$ cat config.mk
export PLATFORM = asap7
export DESIGN_NAME = indexer_sched_flat
export DESIGN_NICKNAME = d
export VERILOG_FILES = /design/src/rtl/indexer_sched_if.sv /design/src/rtl/indexer_sched.sv /design/src/flat_wrapper.sv
export SDC_FILE = /design/constraint.sdc
export NUM_CORES = 1
export LEC_CHECK = 0
export BUFFER_PORTS_ARGS = -buffer_cell BUFx3_ASAP7_75t_R
export CORE_AREA = 1.5 1.5 45.9 46.1
export CORNER = TC
export DETAILED_ROUTE_END_ITERATION = 7
export DIE_AREA = 0 0 47.4 47.6
export PLACE_DENSITY = 0.49
export SYNTH_ARGS = -nofsm -noshare
export SYNTH_HDL_FRONTEND = slang
export SYNTH_SLANG_ARGS = --single-unit
$ cat constraint.sdc
# times in ps, capacitances in fF
create_clock -name clk -period 1110 [get_ports clk]
set_input_delay 166.5 -clock clk [delete_from_list [all_inputs] [get_ports clk]]
set_output_delay 166.5 -clock clk [all_outputs]
set_load 3 [all_outputs]
$ cat src/rtl/indexer_sched_if.sv
// Bundle of lane request, indexer and rule-output signals for indexer_sched.
// The master side is the scheduler; the slave side is lanes, indexer and downstream.
interface indexer_sched_if #(
  parameter int NUM_REQ = 4,
  parameter int TAG_W   = 16
);
  logic [NUM_REQ-1:0]       req_valid;
  logic [NUM_REQ-1:0]       req_ready;
  logic [NUM_REQ*256-1:0]   req_vec;
  logic [NUM_REQ*TAG_W-1:0] req_tag;

  logic                     idx_ld;
  logic [255:0]             idx_din;
  logic                     idx_rd_en;
  logic                     idx_empty;
  logic [8:0]               idx_dout;

  logic                     out_valid;
  logic                     out_ready;
  logic [7:0]               out_rule;
  logic [TAG_W-1:0]         out_tag;
  logic [2:0]               out_lane;
  logic                     out_last;
  logic                     out_none;

  modport master (
    input  req_valid, req_vec, req_tag, idx_empty, idx_dout, out_ready,
    output req_ready, idx_ld, idx_din, idx_rd_en,
    output out_valid, out_rule, out_tag, out_lane, out_last, out_none
  );

  modport slave (
    output req_valid, req_vec, req_tag, idx_empty, idx_dout, out_ready,
    input  req_ready, idx_ld, idx_din, idx_rd_en,
    input  out_valid, out_rule, out_tag, out_lane, out_last, out_none
  );
endinterface

$ cat src/rtl/indexer_sched.sv
// Round-robin scheduler sharing one 256-bit match-vector indexer between lanes,
// turning its FIFO entries into a tagged rule-index stream.
module indexer_sched #(
  parameter int NUM_REQ = 4,
  parameter int TAG_W   = 16
) (
  input  logic              clk,
  input  logic              rst_n,
  indexer_sched_if.master   bus,
  output logic              busy,
  output logic              err
);

  typedef enum logic [2:0] {IDLE, LOAD, HDR, DRAIN, NONE} state_t;

  state_t           state_reg, state_next;
  logic [255:0]     vec_reg, vec_next;
  logic [TAG_W-1:0] tag_reg, tag_next;
  logic [2:0]       lane_reg, lane_next;
  logic [2:0]       rr_reg, rr_next;
  logic [8:0]       remaining_reg, remaining_next;
  logic             err_reg, err_next;

  logic [255:0]     lane_vec [NUM_REQ];
  logic [TAG_W-1:0] lane_tag [NUM_REQ];
  logic             gnt_any;
  logic [2:0]       gnt_idx;
  logic [255:0]     sel_vec;
  logic [TAG_W-1:0] sel_tag;
  logic [8:0]       pop_cnt;
  int               cand;

  genvar gi;
  generate
    for (gi = 0; gi < NUM_REQ; gi++) begin : g_lane
      assign lane_vec[gi] = bus.req_vec[256*gi +: 256];
      assign lane_tag[gi] = bus.req_tag[TAG_W*gi +: TAG_W];
    end
  endgenerate

  // Scan from the highest offset down so the nearest lane at/after rr_reg wins.
  always_comb begin
    gnt_any = 1'b0;
    gnt_idx = '0;
    cand    = 0;
    for (int k = NUM_REQ - 1; k >= 0; k--) begin
      cand = int'(rr_reg) + k;
      if (cand >= NUM_REQ) cand = cand - NUM_REQ;
      if (bus.req_valid[cand]) begin
        gnt_any = 1'b1;
        gnt_idx = 3'(cand);
      end
    end
  end

  always_comb begin
    sel_vec = '0;
    sel_tag = '0;
    for (int i = 0; i < NUM_REQ; i++) begin
      if (gnt_idx == 3'(i)) begin
        sel_vec = lane_vec[i];
        sel_tag = lane_tag[i];
      end
    end
  end

  always_comb begin
    pop_cnt = '0;
    for (int i = 0; i < 256; i++) pop_cnt = pop_cnt + {8'd0, vec_reg[i]};
  end

  always_comb begin
    state_next     = state_reg;
    vec_next       = vec_reg;
    tag_next       = tag_reg;
    lane_next      = lane_reg;
    rr_next        = rr_reg;
    remaining_next = remaining_reg;
    err_next       = err_reg;
    bus.req_ready  = '0;
    bus.idx_ld     = 1'b0;
    bus.idx_din    = '0;
    bus.idx_rd_en  = 1'b0;
    bus.out_valid  = 1'b0;
    bus.out_rule   = '0;
    bus.out_last   = 1'b0;
    bus.out_none   = 1'b0;

    case (state_reg)
      IDLE: begin
        // req_ready is combinational on req_valid, so keep it quiet while in reset
        if (gnt_any && rst_n) begin
          for (int i = 0; i < NUM_REQ; i++) bus.req_ready[i] = (gnt_idx == 3'(i));
          vec_next   = sel_vec;
          tag_next   = sel_tag;
          lane_next  = gnt_idx;
          rr_next    = (gnt_idx == 3'(NUM_REQ - 1)) ? 3'd0 : gnt_idx + 3'd1;
          state_next = LOAD;
        end
      end
      LOAD: begin
        bus.idx_ld     = 1'b1;
        bus.idx_din    = vec_reg;
        remaining_next = pop_cnt;
        state_next     = HDR;
      end
      HDR: begin
        if (!bus.idx_empty) begin
          bus.idx_rd_en = 1'b1;
          if (bus.idx_dout != 9'd0) err_next = 1'b1;
          state_next = (remaining_reg == 9'd0) ? NONE : DRAIN;
        end
      end
      DRAIN: begin
        bus.out_valid = !bus.idx_empty;
        bus.out_rule  = 8'(bus.idx_dout - 9'd1);
        bus.out_last  = (remaining_reg == 9'd1);
        // A zero entry mid-vector is malformed; flag it but keep the stream aligned.
        if (!bus.idx_empty && bus.idx_dout == 9'd0) err_next = 1'b1;
        if (bus.out_valid && bus.out_ready) begin
          bus.idx_rd_en  = 1'b1;
          remaining_next = remaining_reg - 9'd1;
          if (remaining_reg == 9'd1) state_next = IDLE;
        end
      end
      NONE: begin
        bus.out_valid = 1'b1;
        bus.out_none  = 1'b1;
        bus.out_last  = 1'b1;
        if (bus.out_ready) state_next = IDLE;
      end
      default: state_next = IDLE;
    endcase
  end

  always_ff @(posedge clk or negedge rst_n) begin
    if (!rst_n) begin
      state_reg     <= IDLE;
      vec_reg       <= '0;
      tag_reg       <= '0;
      lane_reg      <= '0;
      rr_reg        <= '0;
      remaining_reg <= '0;
      err_reg       <= 1'b0;
    end else begin
      state_reg     <= state_next;
      vec_reg       <= vec_next;
      tag_reg       <= tag_next;
      lane_reg      <= lane_next;
      rr_reg        <= rr_next;
      remaining_reg <= remaining_next;
      err_reg       <= err_next;
    end
  end

  assign bus.out_tag  = tag_reg;
  assign bus.out_lane = lane_reg;
  assign busy         = (state_reg != IDLE);
  assign err          = err_reg;

endmodule
$ cat src/flat_wrapper.sv
// flat-port wrapper written by rule: the top's interface ports become plain ports
module indexer_sched_flat 
#(
  parameter int NUM_REQ = 4,
  parameter int TAG_W   = 16
)
  (clk, rst_n, busy, err, bus_req_valid, bus_req_vec, bus_req_tag, bus_idx_empty, bus_idx_dout, bus_out_ready, bus_req_ready, bus_idx_ld, bus_idx_din, bus_idx_rd_en, bus_out_valid, bus_out_rule, bus_out_tag, bus_out_lane, bus_out_last, bus_out_none);
  indexer_sched_if #(.NUM_REQ(NUM_REQ), .TAG_W(TAG_W)) bus_i ();
  input  logic clk;
  input  logic rst_n;
  output logic busy;
  output logic err;
  input wire logic [$bits(bus_i.req_valid)-1:0] bus_req_valid;
  input wire logic [$bits(bus_i.req_vec)-1:0] bus_req_vec;
  input wire logic [$bits(bus_i.req_tag)-1:0] bus_req_tag;
  input wire logic [$bits(bus_i.idx_empty)-1:0] bus_idx_empty;
  input wire logic [$bits(bus_i.idx_dout)-1:0] bus_idx_dout;
  input wire logic [$bits(bus_i.out_ready)-1:0] bus_out_ready;
  output wire logic [$bits(bus_i.req_ready)-1:0] bus_req_ready;
  output wire logic [$bits(bus_i.idx_ld)-1:0] bus_idx_ld;
  output wire logic [$bits(bus_i.idx_din)-1:0] bus_idx_din;
  output wire logic [$bits(bus_i.idx_rd_en)-1:0] bus_idx_rd_en;
  output wire logic [$bits(bus_i.out_valid)-1:0] bus_out_valid;
  output wire logic [$bits(bus_i.out_rule)-1:0] bus_out_rule;
  output wire logic [$bits(bus_i.out_tag)-1:0] bus_out_tag;
  output wire logic [$bits(bus_i.out_lane)-1:0] bus_out_lane;
  output wire logic [$bits(bus_i.out_last)-1:0] bus_out_last;
  output wire logic [$bits(bus_i.out_none)-1:0] bus_out_none;
  assign bus_i.req_valid = bus_req_valid;
  assign bus_i.req_vec = bus_req_vec;
  assign bus_i.req_tag = bus_req_tag;
  assign bus_i.idx_empty = bus_idx_empty;
  assign bus_i.idx_dout = bus_idx_dout;
  assign bus_i.out_ready = bus_out_ready;
  assign bus_req_ready = bus_i.req_ready;
  assign bus_idx_ld = bus_i.idx_ld;
  assign bus_idx_din = bus_i.idx_din;
  assign bus_idx_rd_en = bus_i.idx_rd_en;
  assign bus_out_valid = bus_i.out_valid;
  assign bus_out_rule = bus_i.out_rule;
  assign bus_out_tag = bus_i.out_tag;
  assign bus_out_lane = bus_i.out_lane;
  assign bus_out_last = bus_i.out_last;
  assign bus_out_none = bus_i.out_none;
  indexer_sched #(.NUM_REQ(NUM_REQ), .TAG_W(TAG_W)) u_core (.clk(clk), .rst_n(rst_n), .bus(bus_i), .busy(busy), .err(err));
endmodule
### Yosys cells after proc, flatten, opt, wreduce, memory -nomap -nowiden

Index checks and enable logic that the tools add are counted.

| word-level totals | value |
|---|---|
| flip-flop bits (word level) | 291 |
| bits in latches | 0 |
| bits in writable memories | 0 |
| memory bits (read-only) | 0 |
| input bits | 1105 |
| logic and storage cells | 368 |
| memories | 0 |

| cells by class | value |
|---|---|
| add/sub/neg operators | 265 |
| multiply operators | 0 |
| divide/modulo/power cells | 0 |
| $lt $le $gt $ge | 8 |
| equality and inequality tests | 15 |
| shifts and indexed selects | 0 |
| multiplexer cells | 57 |
| bitwise operators | 0 |
| reductions and logical operators | 16 |

Operator list:

| kind | number |
|---|---|
| adder 9 x 1 -> 9 bit | 254 |
| two-way mux 256 bit | 5 |
| < comparator 32 x 4 -> 1 bit (second input constant) | 4 |
| two-way mux 32 bit | 4 |
| greater-or-equal comparator 32 x 4 -> 1 bit (second input constant) | 3 |
| subtractor 32 x 4 -> 32 bit (second input constant) | 3 |
| two-way mux 16 bit | 4 |
| two-way mux 3 bit | 11 |
| two-way mux 1 bit | 19 |
| zero test 9 bit | 2 |
| one-hot mux 9 bit (2 select lines) | 1 |
| one-hot mux 3 bit (5 select lines) | 1 |
| == test 3 x 2 -> 1 bit (second input constant) | 4 |
| inequality test 2 x 1 -> 1 bit (second input constant) | 5 |
| == test 9 x 1 -> 1 bit (second input constant) | 1 |
| two-way mux 9 bit | 1 |
| nonzero test 9 bit | 1 |
| subtractor 9 x 1 -> 9 bit (second input constant) | 1 |
| adder 3 x 2 -> 4 bit (second input constant) | 2 |
| binary-select mux 1 bit (select 2 bit) | 4 |
| two-way mux 4 bit | 2 |
| two-way mux 8 bit | 1 |
| one-hot mux 1 bit (2 select lines) | 4 |
| subtractor 8 x 1 -> 8 bit (second input constant) | 1 |
| 16 further kinds | 23 |

### Longest topological paths before layout

Gate-level depths: netlist (run 1).

| logic depth | value |
|---|---|
| word-level depth | 256 |
| gate-level depth with buffers | 31 |
| mapped depth without buffers | 31 |

### Least setup slack after synthesis (run 1)

No wires, ideal clock.

| timing path | value |
|---|---|
| path kind | reg-to-reg |
| start point | register u_core.vec_reg[92] |
| end point | register u_core.remaining_reg[6] |
| setup time | 19.1 ps |
| arrival | 1136.0 ps |
| data required time | 1090.9 ps |
| slack | -45.0 ps |
| stages on the path, launching flop included | 27 |
| buffers on the path | 0 |
| path through | DFFASRHQNx1 > INVx1 > FAx1 > FAx1 > FAx1 > FAx1 > FAx1 > FAx1 > INVx1 > FAx1 > INVx1 > FAx1 > INVx1 > FAx1 > INVx1 > FAx1 > INVx1 > FAx1 > INVx1 > FAx1 > FAx1 > MAJx2 > MAJx2 > MAJx2 > MAJx2 > XOR2x2 > AO21x1 |

| on the way | value |
|---|---|
| longest elaborated chain between the ends | 165 |

RTL lines:

| what | line | text |
|---|---|---|
| start: declaration | indexer_sched.sv:17 | `logic [255:0] vec_reg, vec_next;` |
| start signal: assignment | indexer_sched.sv:147 | `vec_reg <= vec_next;` |
| adder 9 x 1 -> 9 bit (164 in a row) | indexer_sched.sv:69 | `for (int i = 0; i < 256; i++) pop_cnt = pop_cnt + {8'd0, vec_reg[i]};` |
| one-hot mux 9 bit (2 select lines) | indexer_sched.sv:89 | `case (state_reg)` |
| end signal: assignment | indexer_sched.sv:151 | `remaining_reg <= remaining_next;` |
| end: declaration | indexer_sched.sv:21 | `logic [8:0] remaining_reg, remaining_next;` |

No other way between the ends.
A chain may end at the register's enable or synchronous reset.

### Final worst setup path (run 1)

| timing path | value |
|---|---|
| start point | register u_core.vec_reg[122] |
| end point | register u_core.remaining_reg[6] |

| on the way | value |
|---|---|
| longest elaborated chain between the ends | 135 |

RTL lines:

| what | line |
|---|---|
| adder 9 x 1 -> 9 bit (134 in a row) | indexer_sched.sv:69 |
| one-hot mux 9 bit (2 select lines) | indexer_sched.sv:89 |

No other way between the ends.

==> results of run 1 <==
[worst max-delay path by stage]
stage                                               end                       startpoint  slack [ps]
CTS                 u_core.remaining_reg[6]$_DFFE_PN0P_  u_core.vec_reg[224]$_DFFE_PN0P_        -157
global placement    u_core.remaining_reg[6]$_DFFE_PN0P_  u_core.vec_reg[224]$_DFFE_PN0P_        -181
global route        u_core.remaining_reg[6]$_DFFE_PN0P_  u_core.vec_reg[224]$_DFFE_PN0P_        -190
detailed placement  u_core.remaining_reg[6]$_DFFE_PN0P_  u_core.vec_reg[224]$_DFFE_PN0P_        -179
finish              u_core.remaining_reg[6]$_DFFE_PN0P_  u_core.vec_reg[122]$_DFFE_PN0P_        -129
floorplan           u_core.remaining_reg[6]$_DFFE_PN0P_   u_core.vec_reg[44]$_DFFE_PN0P_         -26
[timing repair]
action                     CTS  global route
setup endpoints to repair    9             9
resized for setup            1             0
cloned                       0             0
pin swaps                   11            10
setup buffers                3             1
[worst reg2reg max path, delay by kind of cell (launching register included)]
kind | cells | stage delay [ps]
adders and majority gates | 17 | 937
buffers and inverters | 7 | 153
DFF | 1 | 70
xor gates and xnor gates | 1 | 33
AOI/OAI and AO/OA | 1 | 18
[area by class of cell]
type                            count  area, sq um  area share [%]
Sequential cell                   290          110            20.7
Multi-Input combinational cell   1711          219            41.3
Tie cell                          290         12.7            2.39
Clock buffer                       31         11.0            2.08
Inverter                          415         18.2            3.43
Timing Repair Buffer             1640          146            27.4
Clock inverter                     11         1.95           0.368
Tap cell                          411         12.0            2.26
[Yosys cell counts]
| cell type | n |
|---|---|
| AND2x2 | 109 |
| AND3x1 | 20 |
| AND3x2 | 1 |
| AND4x1 | 3 |
| AO21x1 | 29 |
| AO221x1 | 274 |
| AO22x1 | 273 |
| AO32x1 | 2 |
| AOI21x1 | 12 |
| AOI221x1 | 1 |
| AOI22x1 | 1 |
| BUFx2 | 216 |
| BUFx3 | 4 |
| DFFASRHQNx1 | 290 |
| FAx1 | 239 |
| INVx1 | 414 |
| INVx2 | 1 |
| MAJx2 | 7 |
| NAND2x1 | 185 |
| NAND3x1 | 1 |
| NOR2x1 | 180 |
| NOR3x1 | 1 |
| OA211x2 | 6 |
| OA21x2 | 180 |
| OA222x2 | 1 |
| OA22x2 | 102 |
| OAI21x1 | 9 |
| OAI22x1 | 2 |
| OR2x2 | 4 |
| OR3x1 | 19 |
| OR4x1 | 1 |
| OR5x1 | 2 |
| TIEHIx1 | 1 |
| XNOR2x2 | 30 |
| XOR2x2 | 17 |
[cell families after synthesis]
| family | Yosys count |
|---|---|
| xor+xnor | 47 |
| other cells | 1 |
| compound gates | 892 |
| buf+inv | 635 |
| flops | 290 |
| fa+ha+maj | 246 |
| simple gates | 526 |
[layer usage]
| layer | share of wire (%) | wire, microns | global-route usage, % | up-vias |
|---|---|---|---|---|
| M2 | 34 | 8710 | 25.9 | 21001 |
| M6 | 0 | 0 | 0 | 2 |
| M1 | - | - | - | 11895 |
| M4 | 16 | 4030 | 9.47 | 912 |
| M7 | 0.012 | 3 | 0 | - |
| M3 | 40 | 10200 | 22.2 | 3409 |
| M5 | 9.9 | 2510 | 7.16 | 6 |
[cells in the final DEF (no fill, tap or decap), drive strengths merged, types with 2 or more instances in the layout]
cell	count
XNOR2	30
AND2	109
OR3	19
NOR2	180
OAI22	2
NAND2	185
AOI21	12
AO22	273
TIEHI	290
DFFASRHQN	290
AO21	29
CKINVDC	4
AO32	2
INV	422
OA22	102
OR5	2
XOR2	17
AO221	274
AND4	3
OA21	180
OAI21	9
AND3	21
OR2	4
MAJ	7
OA211	6
FA	239
BUF	1671
[stage by stage]
stage               instance area, sq um  worst slack, ps
finish                               531             -129
CTS                                  530             -157
global route                         531             -190
floorplan                            376            -26.1
global placement                     517             -181
detailed placement                   517             -179
==> metrics, run 1 <==
CP Launch Type=flop; total die area=2260 sq um; largest net degree at the start of global routing=114; Filler Cell Count=9092; First DRT Iteration DRCs=between 1000 and 1500; Post-Syn Area=364 sq um; HP Class=reg2reg; final net count=between 5000 and 6000; fin. max-slew vios=33; Largest register FFs=about 260; largest family of logic cells by synthesized area=compound AO/OA/AOI/OAI gates; post-synthesis sequential area ratio=a little under a third; type of destination of the critical path=flop; routed length per placed instance=5.30 microns; Min Hold Slack=61.8 ps; Chip Height=about 48 microns; fin cells=4799; CTS tree=done; CP top delay family=adder cells; first-pass GRT wire length=32000 microns; worst-path fanout max=2; reg2reg path depth=26; outcome=finished, violations left; post-route ant nets=0; ratio of cells with drive above 1 in the final layout=48.8%; first-pass iteration count of the detailed router=5; Hold Crit Depth=1; Hold Buf Count CTS=0; crit-path max cell delay=between 80 and 90 ps; arrival time worst endpoint=approximately 1300 ps; setup ws final=-129 ps; Clock transition at path regs=between 15 and 20 ps; Layout area overhead=46.0%; crit path time final=1239 ps; via count=37225; setup TNS=-750 ps; most frequent CP cell=FAx1; Clk Tree Root Cell=BUFx16f; average size of a mapped cell=0.138 sq um; Initial Util=18.5%; DP Cell Count=4752; CTS Buf Count=23; relative max-transition margin=-12.0%; Final Skew=15.5 ps; Simple-Gate Fraction of Synth Area=12.7%; Critical-path top delay cell=FAx1; Inserted Diodes=0; H-tree depth=1; number of synthesized register bits=between 200 and 300; # Max-Cap Violations=0; DRC errors left=0; Final Util=27.0%; Crit path depth=26; yosys warns=1; vias in the first global route=33257; Compound-Gate Fraction of Synth Area=31.8%; WP data required=approximately 1200 ps; top cell type's share of synthesized area=30.2%; measured slew at the worst slew-check pin=359 ps; I/O Buffers=1398; total grt overflow=0; r2r setup slk=-129 ps; R2R Path Start=u_core.vec_reg[122]$_DFFE_PN0P_; biggest area consumer among synthesized cells=DFFASRHQNx1; Tcrit/Tclk final=112%; unrepaired setup endpoints after global routing=yes; Core Box Area=1970 sq um; global-route usage over all layers=about 13%; violated checks=slew limit, setup timing; row count=around 160; unique cell type count in the Yosys netlist=35; post-DP HPWL=22100 microns; hold path start=u_core.remaining_reg[4]$_DFFE_PN0P_; vias per cell=7.76; Clk Latency, worst-skew pair=94 ps; Die Wd=approximately 47 microns; r2r endpoint=u_core.remaining_reg[6]$_DFFE_PN0P_; adder-cell share of the synthesized area=13.7%; Routed WL=25400 microns; endpoint of the worst hold path=u_core.remaining_reg[4]$_DFFE_PN0P_; I/O Pins=1399; xor/xnor share of the synthesized area=2.07%; CTS sink cnt=just under 300; final hold vios=0; WS Path Type=reg2reg; global placement routability congestion=0.657; synth top area cells=DFFASRHQNx1 30%, FAx1 13%, AO221x1 11%; Final setup viols=8; Syn Inst Count=2637; Fmax achieved=roughly 0.81 GHz; WP buf/inv=7; clock buffer depth=3
Power of run 1 is not shown: default switching activity piles up to over one toggle a cycle in this logic, so the estimate is an artifact.
==> inputs of run 2 (changes only) <==
- CELL_PAD_IN_SITES_DETAIL_PLACEMENT: unset -> 1
- CELL_PAD_IN_SITES_GLOBAL_PLACEMENT: unset -> 1
- CORE_AREA: 1.5 1.5 45.9 46.1 -> 1.5 1.5 46.3 46.5
- DIE_AREA: 0 0 47.4 47.6 -> 0 0 47.8 48
- PLACE_DENSITY: 0.49 -> 0.58
==> run 2 against run 1 <==
Compared with the run above:
- the run still ends with slew limit, setup timing unresolved
- via count is 0.60% lower
- flip-flop and latch count stayed put
- utilization is 0.57 points lower
- worst hold slack worse by 1.1 ps
- non-clock buffer count is 10 lower
- setup slack worse by 18 ps
- clock skew is 3.4 ps lower
==> metrics, run 2 (same netlist as run 1, synthesis figures left out) <==
outcome=finished, violations left; violated checks=slew limit, setup timing; post-route ant nets=0 (unchanged); global placement routability congestion=0.632 (-3.8%); I/O Buffers=1398 (unchanged); setup TNS=-921 ps (-171 ps); Layout area overhead=45.9% (about the same); R2R Path Start=u_core.vec_reg[116]$_DFFE_PN0P_; Final Skew=12.1 ps (-3.37 ps); first-pass GRT wire length=32200 microns (+0.60%); WS Path Type=reg2reg; # Max-Cap Violations=0 (unchanged); Hold Buf Count CTS=0 (unchanged); row count=166 (+1.2%); DR WL M3=10000 microns (-1.3%); relative max-transition margin=-6.99% (+5.0 points); Clock transition at path regs=15 ps (about the same); Filler Cell Count=10523 (+16%); CTS Buf Count=24 (+4.3%); HP Class=reg2reg; via count=37003 (-0.60%); Initial Util=18.1% (-0.38 points); DRC errors left=0 (unchanged); Tcrit/Tclk final=113% (+1.6 points); most frequent CP cell=FAx1; final hold vios=0 (unchanged); CP top delay family=adder cells; WP buf/inv=11 (+4); Critical-path top delay cell=FAx1; vias per cell=7.72 (-0.53%); dpl ws=-171 ps (+7.94 ps); type of destination of the critical path=flop; crit-path max cell delay=75 ps (-12 ps); worst-path fanout max=3 (+1); largest net degree at the start of global routing=123 (+7.9%); setup ws final=-147 ps (-17.8 ps); clock buffer depth=3 (unchanged); post-DP HPWL=22200 microns (+0.36%); DR WL M4=4110 microns (+2.0%); commonest non-fill, non-tap cell in the layout=BUFx3; Fmax achieved=0.795 GHz (-1.4%); Clk Tree Root Cell=BUFx16f; Final Util=26.4% (-0.57 points); unrepaired setup endpoints after global routing=yes; measured slew at the worst slew-check pin=342 ps (-16.1 ps); WP data required=1179 ps (+6 ps); wl on M2=9000 microns (+3.3%); CTS tree=done; Core Box Area=2010 sq um (+2.1%); most frequent cells in the layout=1607 x BUFx3, 412 x INVx1, 290 x DFFASRHQNx1, 290 x TIEHIx1, 274 x AO221x1; fin. max-slew vios=26 (-21%); hold path start=u_core.remaining_reg[4]$_DFFE_PN0P_; CTS sink cnt=290 (unchanged); I/O Pins=1399 (unchanged); first-pass iteration count of the detailed router=5 (unchanged); area of the multi-input gates=219 sq um (unchanged); Clk Latency, worst-skew pair=92 ps (-3 ps); Die Wd=47.8 microns (+0.84%); Seq. cell area=110 sq um (unchanged); arrival time worst endpoint=1326 ps (+24 ps); total grt overflow=0 (unchanged); Routed WL=25600 microns (+0.79%); CP Launch Type=flop; global-route usage over all layers=12.9% (-0.11 points); Inserted Diodes=0 (unchanged); ratio of cells with drive above 1 in the final layout=48.7% (-0.093 points); Largest register FFs=256 (unchanged); total die area=2290 sq um (+1.7%); H-tree depth=1 (unchanged); final net count=5706 (-0.16%); First DRT Iteration DRCs=1221 (+3.1%); Final setup viols=9 (+1); vias in the first global route=33656 (+1.2%); r2r setup slk=-147 ps (-18 ps); Chip Height=48 microns (+0.84%); crit path time final=1257 ps (+17.8 ps); Crit. Startpoint=u_core.vec_reg[116]$_DFFE_PN0P_; routed length per placed instance=5.35 microns (+0.85%)
-- run 2: worst register-to-register path: cells and delay by family (launching register included) --
kind,cells,stage delay (ps)
flip-flops,1,56
XOR/XNOR,1,33
buffers and inverters,11,239
adder cells (fa/ha/maj),17,893
AO/OA/AOI/OAI,1,18
-- run 2: worst paths after layout --
path,endpoint,cells after the start
setup / recovery,u_core.remaining_reg[6]$_DFFE_PN0P_,30
hold / removal,u_core.remaining_reg[4]$_DFFE_PN0P_,1
setup reg to reg,u_core.remaining_reg[6]$_DFFE_PN0P_,30
hold reg to reg,u_core.remaining_reg[4]$_DFFE_PN0P_,1
max in group asynchronous,u_core.vec_reg[71]$_DFFE_PN0P_,4
min in group asynchronous,u_core.bus.out_tag[4]$_DFFE_PN0P_,1
-- run 2: metal layers --
layer	part of all wire, %	global-route usage (%)	vias up
M7	0.13	0.124	-
M1	-	-	11877
M2	35	26.3	20976
M5	9.5	6.99	6
M6	0.0039	0.00538	6
M3	39	21.4	3215
M4	16	9.59	923
-- run 2: what timing repair did --
item | in CTS | in global routing
setup buffers | 3 | 1
setup endpoints to repair | 9 | 9
resized for setup | 1 | 0
pin swaps | 11 | 5
-- run 2: final cells by class --
| cell class | instances | share of cell area [%] |
|---|---|---|
| clock buffers | 35 | 2.28 |
| clock inverters | 9 | 0.184 |
| tie cells | 290 | 2.39 |
| repair buffers | 1630 | 27.4 |
| multi-input cells | 1711 | 41.3 |
| well taps | 416 | 2.29 |
| inverters | 415 | 3.43 |
| flip-flops and latches | 290 | 20.7 |
-- run 2: stage by stage --
step	instances	area, sq um	hold WS (ps)
after floorplan	2926	376	57.8
after global placement	4747	516	61.3
after detailed placement	4747	516	60.9
after CTS	4793	529	58.1
after global routing	4796	530	63.1
final	4796	530	60.7
Power of run 2 is left out for the same reason.
==> inputs of run 3 (changes only) <==
- BUFFER_PORTS_ARGS: -buffer_cell BUFx3_ASAP7_75t_R -> unset
- CORE_AREA: 1.5 1.5 46.3 46.5 -> 1.5 1.5 45.9 46.1
- DIE_AREA: 0 0 47.8 48 -> 0 0 47.4 47.6
- DONT_BUFFER_PORTS: unset -> 1
- PLACE_DENSITY: 0.58 -> 0.5
- RECOVER_POWER: unset -> 25
==> run 3 against run 2 <==
Compared with the run above:
- the flow still finishes with violations (slew limit, setup timing)
- die area down 1.7%
- count of clock-buffer cells in the layout down 1
- setup slack worse by 23 ps
- critical path depth decreased by 1
- first-iteration DRC count shrank 21%
- wire length is 9.2% lower
- maximum frequency down 1.8%
- via count is 17% lower
==> metrics, run 3 (same netlist as run 1, synthesis figures left out) <==
global-route usage over all layers=11.8% (-1.1 points); Core Box Area=1970 sq um (-2.0%); r2r setup slk=-170 ps (-23 ps); worst-path fanout max=2 (-1); total die area=2260 sq um (-1.7%); Layout area overhead=12.1%; total grt overflow=0 (unchanged); Die Wd=47.4 microns (-0.84%); CTS sink cnt=290 (unchanged); R2R Path Start=u_core.vec_reg[242]$_DFFE_PN0P_; CP Launch Type=flop; first-pass GRT wire length=28800 microns (-11%); crit path time final=1280 ps (+23.2 ps); WS Path Type=reg2reg; Inserted Diodes=0 (unchanged); Initial Util=18.5% (+0.38 points); fin. max-slew vios=202 (+680%); measured slew at the worst slew-check pin=518 ps (+175 ps); via count=30794 (-17%); final hold vios=0 (unchanged); First DRT Iteration DRCs=962 (-21%); CP top delay family=adder cells; global placement routability congestion=0.645 (+2.2%); Routed WL=23300 microns (-9.2%); WP buf/inv=10 (-1); ratio of cells with drive above 1 in the final layout=24.6% (-24 points); Final setup viols=9 (unchanged); I/O Pins=1399 (unchanged); r2r endpoint=u_core.remaining_reg[6]$_DFFE_PN0P_; Final Util=20.7% (-5.7 points); setup ws final=-170 ps (-23.2 ps); DP Cell Count=3339 (-30%); final net count=4304 (-25%); Largest register FFs=256 (unchanged); Chip Height=47.6 microns (-0.83%); relative max-transition margin=-61.8% (-55 points); I/O Buffers=0 (-100%); Clk Latency, worst-skew pair=96 ps (+4 ps); Critical-path top delay cell=FAx1; setup TNS=-1133 ps (-213 ps); vias in the first global route=27136 (-19%); most frequent cells in the layout=412 x INVx1, 290 x DFFASRHQNx1, 290 x TIEHIx1, 274 x AO221x1, 273 x AO22x1; commonest non-fill, non-tap cell in the layout=INVx1; vias per cell=9.09 (+18%); routed length per placed instance=6.87 microns (+29%); Fmax achieved=0.781 GHz (-1.8%); unrepaired setup endpoints after global routing=yes; arrival time worst endpoint=1344 ps (+18 ps); H-tree depth=1 (unchanged); reg2reg path depth=29 (-3.3%); crit-path max cell delay=79 ps (+5 ps); fin cells=3389 (-29%); Final Skew=16.9 ps (+4.81 ps); WP data required=1174 ps (-5 ps); violated checks=slew limit, setup timing; post-route ant nets=0 (unchanged); type of destination of the critical path=flop; first-pass iteration count of the detailed router=5 (unchanged); Clock transition at path regs=18 ps (+3 ps); Clk Tree Root Cell=BUFx16f; CTS tree=done; CTS Buf Count=24 (unchanged); clock buffer depth=3 (unchanged); largest net degree at the start of global routing=134 (+8.9%); most frequent CP cell=FAx1; outcome=finished, violations left; HP Class=in2async; row count=164 (-1.2%); # Max-Cap Violations=0 (unchanged); post-DP HPWL=20100 microns (-9.4%); Tcrit/Tclk final=115% (+2.1 points); DRC errors left=0 (unchanged)
-- run 3: routing by layer --
| metal | wire length (microns) | vias to the layer above | global-route usage [%] |
|---|---|---|---|
| M7 | 13 | - | 0 |
| M6 | 76 | 22 | 0.364 |
| M5 | 2230 | 32 | 6.19 |
| M4 | 4020 | 937 | 9.98 |
| M3 | 9280 | 3091 | 20.1 |
| M2 | 7680 | 17633 | 22.4 |
| M1 | - | 9079 | - |
-- run 3: worst max path at each step --
stage	startpoint	endpoint	slack (ps)	cells after the start
floorplan	u_core.vec_reg[44]$_DFFE_PN0P_	u_core.remaining_reg[6]$_DFFE_PN0P_	-26	28
global placement	u_core.vec_reg[242]$_DFFE_PN0P_	u_core.remaining_reg[6]$_DFFE_PN0P_	-190	29
detailed placement	u_core.vec_reg[242]$_DFFE_PN0P_	u_core.remaining_reg[6]$_DFFE_PN0P_	-186	29
CTS	u_core.vec_reg[240]$_DFFE_PN0P_	u_core.remaining_reg[6]$_DFFE_PN0P_	-195	29
global route	u_core.vec_reg[242]$_DFFE_PN0P_	u_core.remaining_reg[6]$_DFFE_PN0P_	-231	29
finish	u_core.vec_reg[242]$_DFFE_PN0P_	u_core.remaining_reg[6]$_DFFE_PN0P_	-170	29
-- run 3: worst reg2reg max path: cells and delay by family (launching register included) --
family / cells / stage delay, ps
XOR/XNOR: 1 / 33
AO/OA/AOI/OAI: 1 / 18
adder cells (fa/ha/maj): 17 / 902
flip-flops: 1 / 73
buffers and inverters: 10 / 230
-- run 3: final cells by class --
cell class,instances,area (sq um)
clock buffer,34,11.7
tap,411,12.0
multi-input combinational,1711,219
clock inverter,10,1.40
timing repair buffer,228,22.4
tie,290,12.7
fill,9063,1560
inverter,415,18.2
sequential,290,110
-- run 3: metrics by stage --
step | setup slack [ps] | hold WS (ps) | cell area (sq um)
2_1_floorplan | -26.1 | 57.8 | 376
3_3_place_gp | -190 | 61.9 | 394
3_5_place_dp | -186 | 60.7 | 394
4_1_cts | -195 | 48.8 | 407
5_1_grt | -231 | 53.8 | 408
6_report | -170 | 58.8 | 408
-- run 3: repair_timing --
item	CTS	global route
endpoints found under the setup margin	9	9
pin swaps	16	12
hold buffers	0	0
setup buffers	2	3
resized for setup	1	0
gates cloned	0	0
endpoints found under the hold margin	0	0
Power of run 3 is left out for the same reason.
